===== src/rtl/io_bus_arbiter.sv =====
// rtl/io_bus_arbiter.sv - two-requester round-robin arbiter onto a single strobed IO bus
// One transaction in flight; a stalled bus is aborted after TIMEOUT wait cycles with ERR_DATA.
module io_bus_arbiter #(
  parameter int          TIMEOUT  = 255,
  parameter logic [31:0] ERR_DATA = 32'hDEADBEEF
) (
  input  logic        CLK,
  input  logic        RST,
  input  logic        M0_REQ,
  input  logic        M0_WE,
  input  logic [31:0] M0_ADDR,
  input  logic [31:0] M0_WDATA,
  output logic        M0_ACK,
  output logic [31:0] M0_RDATA,
  input  logic        M1_REQ,
  input  logic        M1_WE,
  input  logic [31:0] M1_ADDR,
  input  logic [31:0] M1_WDATA,
  output logic        M1_ACK,
  output logic [31:0] M1_RDATA,
  output logic        ERR,
  output logic [31:0] IO_Address,
  output logic [31:0] IO_Write_Data,
  output logic        IO_Addr_Strobe,
  output logic        IO_Read_Strobe,
  output logic        IO_Write_Strobe,
  input  logic [31:0] IO_Read_Data,
  input  logic        IO_Ready
);

  typedef enum logic [1:0] {IDLE, ISSUE, WAIT, DONE} state_t;

  localparam logic [8:0] TIMEOUT_CNT = 9'(TIMEOUT);

  state_t      state;
  logic        last;
  logic        gnt;
  logic        we_q;
  logic [8:0]  wait_cnt;

  logic        pick;
  logic        cnt_hit;
  logic        complete;
  logic        timed_out;
  logic [31:0] cap_data;

  always_comb begin
    pick      = (M0_REQ && M1_REQ) ? ~last : M1_REQ;
    cnt_hit   = (wait_cnt + 9'd1) == TIMEOUT_CNT;
    complete  = 1'b0;
    timed_out = 1'b0;
    if (state == ISSUE) begin
      complete = IO_Ready;
    end else if (state == WAIT) begin
      complete  = IO_Ready || cnt_hit;
      timed_out = !IO_Ready && cnt_hit;
    end
    cap_data = timed_out ? ERR_DATA : IO_Read_Data;
  end

  always_ff @(posedge CLK) begin
    if (RST) begin
      state           <= IDLE;
      last            <= 1'b1;
      gnt             <= 1'b0;
      we_q            <= 1'b0;
      wait_cnt        <= '0;
      M0_ACK          <= 1'b0;
      M1_ACK          <= 1'b0;
      ERR             <= 1'b0;
      M0_RDATA        <= '0;
      M1_RDATA        <= '0;
      IO_Address      <= '0;
      IO_Write_Data   <= '0;
      IO_Addr_Strobe  <= 1'b0;
      IO_Read_Strobe  <= 1'b0;
      IO_Write_Strobe <= 1'b0;
    end else begin
      M0_ACK          <= 1'b0;
      M1_ACK          <= 1'b0;
      ERR             <= 1'b0;
      IO_Addr_Strobe  <= 1'b0;
      IO_Read_Strobe  <= 1'b0;
      IO_Write_Strobe <= 1'b0;
      case (state)
        IDLE: begin
          if (M0_REQ || M1_REQ) begin
            gnt             <= pick;
            last            <= pick;
            we_q            <= pick ? M1_WE : M0_WE;
            IO_Address      <= pick ? M1_ADDR : M0_ADDR;
            IO_Write_Data   <= pick ? M1_WDATA : M0_WDATA;
            IO_Addr_Strobe  <= 1'b1;
            IO_Read_Strobe  <= pick ? !M1_WE : !M0_WE;
            IO_Write_Strobe <= pick ? M1_WE : M0_WE;
            wait_cnt        <= '0;
            state           <= ISSUE;
          end
        end
        ISSUE: begin
          if (!complete) begin
            state <= WAIT;
          end
        end
        WAIT: begin
          wait_cnt <= wait_cnt + 9'd1;
        end
        DONE: begin
          state <= IDLE;
        end
        default: state <= IDLE;
      endcase
      // Completion from ISSUE or WAIT: ACK/ERR/RDATA are registered so they appear in DONE.
      if (complete) begin
        state  <= DONE;
        M0_ACK <= !gnt;
        M1_ACK <= gnt;
        ERR    <= timed_out;
        if (!we_q && !gnt) M0_RDATA <= cap_data;
        if (!we_q && gnt)  M1_RDATA <= cap_data;
      end
    end
  end

endmodule


===== config.mk =====
export PLATFORM = ihp-sg13g2
export DESIGN_NAME = io_bus_arbiter
export DESIGN_NICKNAME = d
export VERILOG_FILES = /design/src/rtl/io_bus_arbiter.sv
export SDC_FILE = /design/constraint.sdc
export NUM_CORES = 1
export LEC_CHECK = 0
export ABC_AREA = 1
export BUFFER_PORTS_ARGS = -buffer_cell sg13g2_buf_2
export CAP_MARGIN = 5
export CORE_AREA = 20 20 225 228
export DETAILED_ROUTE_END_ITERATION = 7
export DIE_AREA = 0 0 245 248
export PLACE_DENSITY = 0.62
export SLEW_MARGIN = 20
export SYNTH_ARGS = -nofsm -noshare
export SYNTH_HDL_FRONTEND = slang
export SYNTH_SLANG_ARGS = --single-unit
export TNS_END_PERCENT = 100

===== constraint.sdc =====
create_clock -name CLK -period 2.25 [get_ports CLK]
set_input_delay 0.225 -clock CLK [delete_from_list [all_inputs] [get_ports CLK]]
set_output_delay 0.225 -clock CLK [all_outputs]
set_load 0.01 [all_outputs]

### After elaboration in Yosys (flattened, before gate mapping)

Cells that the tools add are included.

| storage, ports and cells | value |
|---|---|
| latch bits | 0 |
| RAM bits | 0 |
| word-level logic and storage cells | 64 |
| bits in registers | 148 |
| memories kept | 0 |
| output and inout port bits | 134 |
| ROM bits | 0 |

| operators by class | value |
|---|---|
| bitwise gates (word level) | 4 |
| reduce and logical (&&, ||, !) cells | 22 |
| shift operators | 0 |
| mux-type cells | 16 |
| eq/ne operators | 6 |
| divide/modulo/power cells | 0 |
| multiply operators | 0 |
| add/sub/neg operators | 1 |
| order comparisons | 0 |

Operators with widths:

| cell | count |
|---|---|
| $mux W32 | 3 |
| $pmux W9 S2 | 1 |
| $reduce_and A2 Y1 | 5 |
| $add A9 B1 Y9 const B | 1 |
| $eq A9 B8 Y1 const B | 1 |
| $mux W9 | 1 |
| $mux W1 | 8 |
| $pmux W2 S3 | 1 |
| $logic_not A1 Y1 | 5 |
| $eq A2 B2 Y1 const B | 2 |
| $logic_and A1 B1 Y1 | 4 |
| $mux W2 | 2 |
| $not A1 Y1 | 4 |
| $reduce_bool A4 Y1 | 1 |
| $reduce_or A2 Y1 | 2 |
| $ne A3 B3 Y1 const B | 1 |
| $reduce_or A3 Y1 | 1 |
| $eq A2 B1 Y1 const B | 1 |
| $logic_not A2 Y1 | 1 |
| $logic_or A1 B1 Y1 | 2 |
| $ne A2 B2 Y1 const B | 1 |
| $reduce_bool A2 Y1 | 1 |

### Logic depth before layout (Yosys ltp)

Gate-level depths: netlist of the first run.

| depth | value |
|---|---|
| word-level depth | 7 |
| gate-level depth with buffers | 14 |
| gate-level depth less buffers | 12 |

### Worst setup path after synthesis of the first run

OpenSTA, ideal clock, no wires.

| timing | value |
|---|---|
| path kind | reg-to-reg |
| from | register wait_cnt[1] |
| to | register M1_RDATA[17] |
| cell stages (with the launch flop) | 14 |
| path slack | 0.847 ns |
| setup time | 0.119 ns |
| arrival | 1.284 ns |
| clock period less this slack | 1.403 ns |
| data required time | 2.131 ns |
| cells stage by stage | dfrbpq_1 nand2_2 nor2_2 nand3_1 nor2b_2 nand3_1 nand2_2 nand3_1 nand2_2 nand3_1 buf_8 buf_16 nand2b_2 nor2b_2 |

| on the way | value |
|---|---|
| longest elaborated chain between the ends | 6 |

RTL lines:

| element | line | text |
|---|---|---|
| from (decl) | 39 | `logic [8:0] wait_cnt;` |
| from (signal assigned) | 106 | `wait_cnt <= wait_cnt + 9'd1;` |
| $add A9 B1 Y9 (*) | 49 | `cnt_hit = (wait_cnt + 9'd1) == TIMEOUT_CNT;` |
| $eq A9 B8 Y1 (*) | 49 |  |
| $logic_and A1 B1 Y1 / $logic_or A1 B1 Y1 (equally long branches) | 56, 55 |  |
| $mux W1 | 54 | `end else if (state == WAIT) begin` |
| $mux W1 | 52 | `if (state == ISSUE) begin` |
| $mux W32 / $reduce_and A2 Y1 (equally long branches) | n/a |  |
| to (signal assigned) | 120 | `if (!we_q && gnt) M1_RDATA <= cap_data;` |
| to (decl) | 20 | `output logic [31:0] M1_RDATA,` |

Mark *: on every way between the ends. The rest lies on a longest branch, timed or not.
A chain may end at the register's enable or synchronous reset.

### Worst setup path after layout of the first run

| timing | value |
|---|---|
| from | register wait_cnt[1] |
| to | register M0_RDATA[28] |

| on the way | value |
|---|---|
| longest elaborated chain between the ends | 6 |

RTL lines:

| element | line | text |
|---|---|---|
| $add A9 B1 Y9 (*) | 49 |  |
| $eq A9 B8 Y1 (*) | 49 |  |
| $logic_and A1 B1 Y1 / $logic_or A1 B1 Y1 (equally long branches) | 56, 55 |  |
| $mux W1 | 54 |  |
| $mux W1 | 52 |  |
| $mux W32 / $reduce_and A2 Y1 (equally long branches) | n/a |  |
| to (signal assigned) | 119 | `if (!we_q && !gnt) M0_RDATA <= cap_data;` |
| to (decl) | 14 | `output logic [31:0] M0_RDATA,` |

Marked as above.

==> flow_summary_export.csv, run 1 <==
group,metric,value,unit
finish,antenna_cells,0,
pwr,power.leakage,1.50,µW
worst_hold_path,hp-class,"in -> reg",
routing,post_drt_wl_per_cell,25.5,µm
cts,cts.sinks,148,
timing,timing.final.crit_period,1850,ps
setup_path,r2r_end,"M0_RDATA[28]",
synthesis,synth_warnings,1,
placement,placed_area,18100,µm²
cts,cts_buffer_depth,3,
timing,setup_viol,0,
setup_path,cp-startpoint,"wait_cnt[1]",
floorplanning,fp.dieH,248,µm
cts,postCtsSetupBuffers,0,
cts,clkTransAtPathRegs,30,ps
setup_path,endpoint,"M0_RDATA[28]",
synthesis,synth_seq_cells,148,
setup_path,r2r-start,"wait_cnt[1]",
pwr,peakVddDrop,8.82,mV
routing,dr_total_vias,6830,
floorplanning,core-area,41700,µm²
synthesis,ys_seq_area_frac,0.498,
synthesis,yosysTopAreaCellShare,0.498,
global_route,grt_antenna_before_repair,0,
synthesis,syn-cell-area,14600,µm²
timing,max_slew_margin,0.889,
cts,cts_resized,0,
global_route,grt_pass1_wl,52800,µm
run_status,violations,"fanout limit",
finish,drive_gt1_frac,0.424,
placement,io_buffers,300,
pwr,power_density,527,nW/µm²
setup_path,path_class,"reg -> reg",
synthesis,yosys-top-cells-area,"dfrbpq_1 (50%), o21ai_1 (8.2%), nand2b_2 (5.7%)",
pwr,total_power,10300,µW
setup_path,rrSetupSlack,400,ps
setup_path,r2r_cells,14,
cts,cts_tree,"done",
routing,drc_errors,0,
finish,n_fill_cell,2550,
placement,place_congestion,0.627,
cts,cts_hold_buf,0,
synthesis,syn_inst,845,
timing,fmax,542,MHz
timing,rsz0062_at_grt,"false",
placement,hpwl,29000,µm
setup_path,worstSetupEndpointType,"register",
global_route,overflow,0,
timing,maxSlewViolCount,0,
setup_path,critical_path_required,2500,ps
timing,finalHoldViolations,0,
global_route,gr-usage-all-layers,0.0769,
finish,finalInstanceArea,19600,µm²
timing,tightest_slew,279,ps
setup_path,crit_path_top_delay_cell,"buf_1",
routing,dr.first_iter.drc_count,249,
global_route,grt_max_degree,17,
run_status,run_status,"finished with violations",
floorplanning,dieWidth,245,µm
cts,cts_inserted_buffers,49,
finish,synthToLayoutAreaGrowth,35.0,%
job,drv_cap,0,
timing,drv_fanout,1,
routing,drt_wl_total,35300,µm
routing,drtPass1Iterations,4,
cts,insertion_delay,370,ps
setup_path,critical_path.cell_chain,"nand2_2 > nor2_2 > nand3_1 > nor2b_2 > nand3_1 > nand2_2 > nand3_1 > nand2_2 > nand3_1 > buf_1 > buf_1 > nand2b_2 > nand2_2 > nor2_2",
setup_path,start_kind,"register",
setup_path,worst-path-max-fanout,8,
routing,via_per_inst,4.92,
synthesis,synth_cell_types,25,
global_route,grt_pass1_vias,7503,
floorplanning,row_count,54,
setup_path,crit_arrival,2090,ps
cts,h-tree-depth,5,
synthesis,synth_top_area_cell,"dfrbpq_1",
timing,setup_tns,0,ps
floorplanning,initial_utilization,0.349,
cts,cts_root_buffer,"buf_8",
timing,layout_worst_path_cycle_share,0.820,
timing,clock_skew,8.96,ps
routing,drtAntennaViolNets,0,
synthesis,syn_avg_cell_area,17.2,µm²
finish,nNetsFinal,1544,
synthesis,ys.flop_type,"dfrbpq_1",
floorplanning,die_area,60800,µm²
floorplanning,pin_count,301,
floorplanning,n_tap_cell,0,
setup_path,cpPeakStageDelay,230,ps
report_power, final:
group,switching (µW),total [µW],internal (µW)
combinational,1440,2470,1040
clock,947,3070,2120
sequential,247,4800,4560
total,2630,10300,7720
worst min-delay path by stage:
stage / start / endpoint / slack, ps / cells past startpoint
finish: RST / gnt / 50 / 2
global route: RST / wait_cnt[8] / 40 / 2
global placement: IO_Write_Data[20] / IO_Write_Data[20] / 280 / 2
floorplan: gnt / M0_ACK / 270 / 1
detailed placement: IO_Write_Data[17] / IO_Write_Data[17] / 290 / 2
CTS: RST / gnt / 30 / 2
cells in the final DEF, fill, tap and decap left out:
cell type / n
buf_2: 301
dfrbpq_1: 148
tiehi: 148
o21ai_1: 132
buf_1: 94
nand2b_1: 75
nand3_1: 74
nor2b_2: 62
nand2_2: 60
nor2_2: 58
nand2b_2: 57
nor2_1: 49
buf_8: 33
nand2_1: 31
inv_1: 26
buf_16: 16
a21oi_1: 8
nor3_1: 4
nor2b_1: 4
nand4_1: 2
xnor2_1: 2
xor2_1: 1
inv_2: 1
a221oi_1: 1
final cells by class:
class                           count  area [µm²]  area share
Tie cell                          148        1070      0.0547
Clock inverter                     12        65.3     0.00333
Inverter                           15        83.5     0.00425
Clock buffer                       49        1500      0.0766
Sequential cell                   148        7250       0.369
Multi-Input combinational cell    620        6250       0.318
Timing Repair Buffer              395        3410       0.174
logic make-up after synthesis:
family,after synthesis,share of synthesized area
other cells,1,0.000499
buf+inv,76,0.0717
compound gates,141,0.0883
flops,148,0.498
xor+xnor,3,0.00299
simple gates,476,0.338
state kept, by name, summed over array words and instances (netlist names), 2 cells and up:
| name | count |
|---|---|
| IO_Address | 32 |
| IO_Write_Data | 32 |
| M0_RDATA | 32 |
| M1_RDATA | 32 |
| state | 2 |
| wait_cnt | 9 |
cell usage after synthesis, types with 2 or more instances:
cell      count
dfrbpq_1    148
o21ai_1     132
nand2b_1     75
nand3_1      74
nor2b_2      62
nand2_2      60
nor2_2       58
nand2b_2     57
nor2_1       49
buf_1        33
nand2_1      31
buf_8        16
inv_1        14
a21oi_1       8
buf_16        6
nor2b_1       4
nor3_1        4
buf_2         3
buf_4         3
nand4_1       2
xnor2_1       2
critical path, delay by kind of cell, from the launching register on:
kind / cells / cell delay, ps
AND/OR/NAND/NOR: 12 / 1070
flip-flops: 1 / 200
buffers and inverters: 2 / 440
per-stage QoR:
stage | hold slack [ps] | utilization | std cells | setup WS (ps)
after floorplan | 272 | - | 992 | 847
after global placement | 282 | 0.433 | 1326 | 492
after detailed placement | 286 | 0.433 | 1326 | 420
after CTS | 35.0 | 0.471 | 1387 | 407
after global routing | 36.1 | 0.471 | 1387 | 180
final | 50.6 | 0.471 | 1387 | 404
metal layers:
metal | vias to the layer above | global-route usage | wire length [µm]
Metal1 | 3784 | - | -
Metal2 | 3002 | 0.171 | 17100
Metal3 | 44 | 0.140 | 17800
Metal4 | 0 | 0 | 494
Metal5 | - | 0 | 0
Note: power is estimated with default switching activity, not from simulation.
==> run 2, diff against run 1 <==
- clock period: 2.25 -> 1.9 ns (I/O delays scaled with it)
==> flow_summary_export.csv, run 2 (synthesized netlist as in run 1, its figures left out) <==
group,metric,value,unit
worst_hold_path,worstHoldEndpoint,"IO_Address[23]",
floorplanning,n_tap_cell,0,
global_route,grt_pass1_vias,7616,
floorplanning,dieWidth,245,µm
setup_path,worst-path-max-fanout,8,
global_route,grt_max_degree,17,
timing,finalHoldViolations,0,
timing,layout_setup_ws,179,ps
worst_hold_path,hp-start,"M1_ADDR[23]",
cts,cts_root_buffer,"buf_8",
setup_path,path_class,"reg -> reg",
setup_path,critical_path_required,2150,ps
cts,cts_tree,"done",
cts,postCtsSetupBuffers,0,
routing,via_per_inst,4.92,
pwr,power.leakage,1.50,µW
placement,dp_slack,173,ps
floorplanning,row_count,54,
finish,layout_common_cells,"buf_2 (314), dfrbpq_1 (148), tiehi (148)",
timing,tightest_slew,305,ps
floorplanning,fp.dieH,248,µm
cts,insertion_delay,370,ps
placement,place_congestion,0.630,
finish,final_common_cell,"buf_2",
cts,cts.sinks,148,
floorplanning,initial_utilization,0.349,
global_route,gr-usage-all-layers,0.0754,
worst_hold_path,hp-class,"in -> reg",
timing,whs,66.3,ps
finish,nNetsFinal,1554,
floorplanning,die_area,60800,µm²
timing,setup_viol,0,
pwr,power_density,621,nW/µm²
routing,drtAntennaViolNets,0,
timing,setup_tns,0,ps
setup_path,r2r_end,"M1_RDATA[6]",
finish,synthToLayoutAreaGrowth,35.8,%
timing,timing.final.crit_period,1720,ps
finish,n_fill_cell,2509,
setup_path,rrSetupSlack,180,ps
cts,h-tree-depth,5,
job,drv_cap,0,
timing,fmax,581,MHz
routing,post_drt_wl_per_cell,24.9,µm
routing,drt_wl_total,34800,µm
routing,drtPass1Iterations,4,
global_route,overflow,0,
setup_path,worstSetupEndpointType,"register",
finish,drive_gt1_frac,0.432,
floorplanning,core-area,41700,µm²
timing,rsz0062_at_grt,"false",
finish,antenna_cells,0,
setup_path,r2r_cells,14,
placement,io_buffers,300,
global_route,grt_antenna_before_repair,0,
routing,dr_total_vias,6874,
routing,drc_errors,0,
pwr,peakVddDrop,9.30,mV
routing,dr.first_iter.drc_count,284,
floorplanning,pin_count,301,
timing,drv_fanout,1,
setup_path,r2r-start,"wait_cnt[1]",
timing,maxSlewViolCount,0,
setup_path,crit_arrival,1970,ps
run_status,run_status,"finished with violations",
cts,cts_buffer_depth,3,
timing,layout_worst_path_cycle_share,0.906,
global_route,grt_pass1_wl,52100,µm
placement,hpwl,28700,µm
run_status,violations,"fanout limit",
timing,max_slew_margin,0.879,
cts,clkTransAtPathRegs,30,ps
timing,clock_skew,4.45,ps
cts,cts_inserted_buffers,49,
setup_path,start_kind,"register",
worst_hold_path,hold_path_depth,3,
run 2: cell types whose count changed in the layout (fill, tap and decap cells not counted), sizes merged:
cell         delta
buf             +9
dlygate4sd3     +1
run 2: layout make-up:
cell class,count,area [µm²],share of cell area
timing repair buffer,405,3540,0.179
sequential,148,7250,0.367
multi-input combinational,620,6250,0.316
tie,148,1070,0.0543
clock inverter,12,65.3,0.00330
inverter,15,83.5,0.00422
clock buffer,49,1500,0.0761
run 2: what timing repair did:
action	in CTS	in global routing
hold endpoints to repair	4	0
hold buffers	1	0
gates resized for setup	0	6
endpoints found under the setup margin	0	11
run 2: metal layers:
| layer | GRT usage | vias to the layer above | part of all wire | wire [µm] |
|---|---|---|---|---|
| Metal3 | 0.137 | 39 | 0.50 | 17500 |
| Metal4 | 0 | 0 | 0.0057 | 198 |
| Metal2 | 0.167 | 3025 | 0.49 | 17000 |
| Metal1 | - | 3810 | - | - |
| Metal5 | 0 | - | 0 | 0 |
run 2: worst max-delay path by stage:
| stage | from | to | slack [ps] |
|---|---|---|---|
| floorplan | wait_cnt[1] | M1_RDATA[17] | 500 |
| global placement | wait_cnt[1] | M1_RDATA[3] | 250 |
| detailed placement | wait_cnt[1] | M1_RDATA[19] | 170 |
| CTS | wait_cnt[1] | M1_RDATA[27] | 170 |
| global route | wait_cnt[1] | M1_RDATA[5] | 10 |
| finish | wait_cnt[1] | M1_RDATA[6] | 180 |
run 2: stage by stage:
stage	std cells	util	area (µm²)	power, µW
global placement	1335	0.435	18200	8690
global route	1397	0.474	19800	12900
finish	1397	0.474	19800	12300
detailed placement	1335	0.435	18200	8730
floorplan	992	-	15600	7590
CTS	1397	0.473	19800	12400
run 2: report_power, final:
| part | internal, µW | switching [µW] | total (µW) |
|---|---|---|---|
| Sequential | 5390 | 283 | 5680 |
| Clock | 2510 | 1110 | 3620 |
| Combinational | 1280 | 1690 | 2970 |
| Total | 9190 | 3080 | 12300 |
run 2: critical path, stage by stage, from the launching register on:
cell and delay, ps:
dfrbpq_1 200, nand2_2 80, nor2_2 100, nand3_1 160, nor2b_2 90, nand3_1 120
nand2_2 60, nand3_1 120, nand2_2 60, nand3_1 90, buf_2 150, buf_1 200
nand2b_2 60, nand2_2 50, nor2_2 50
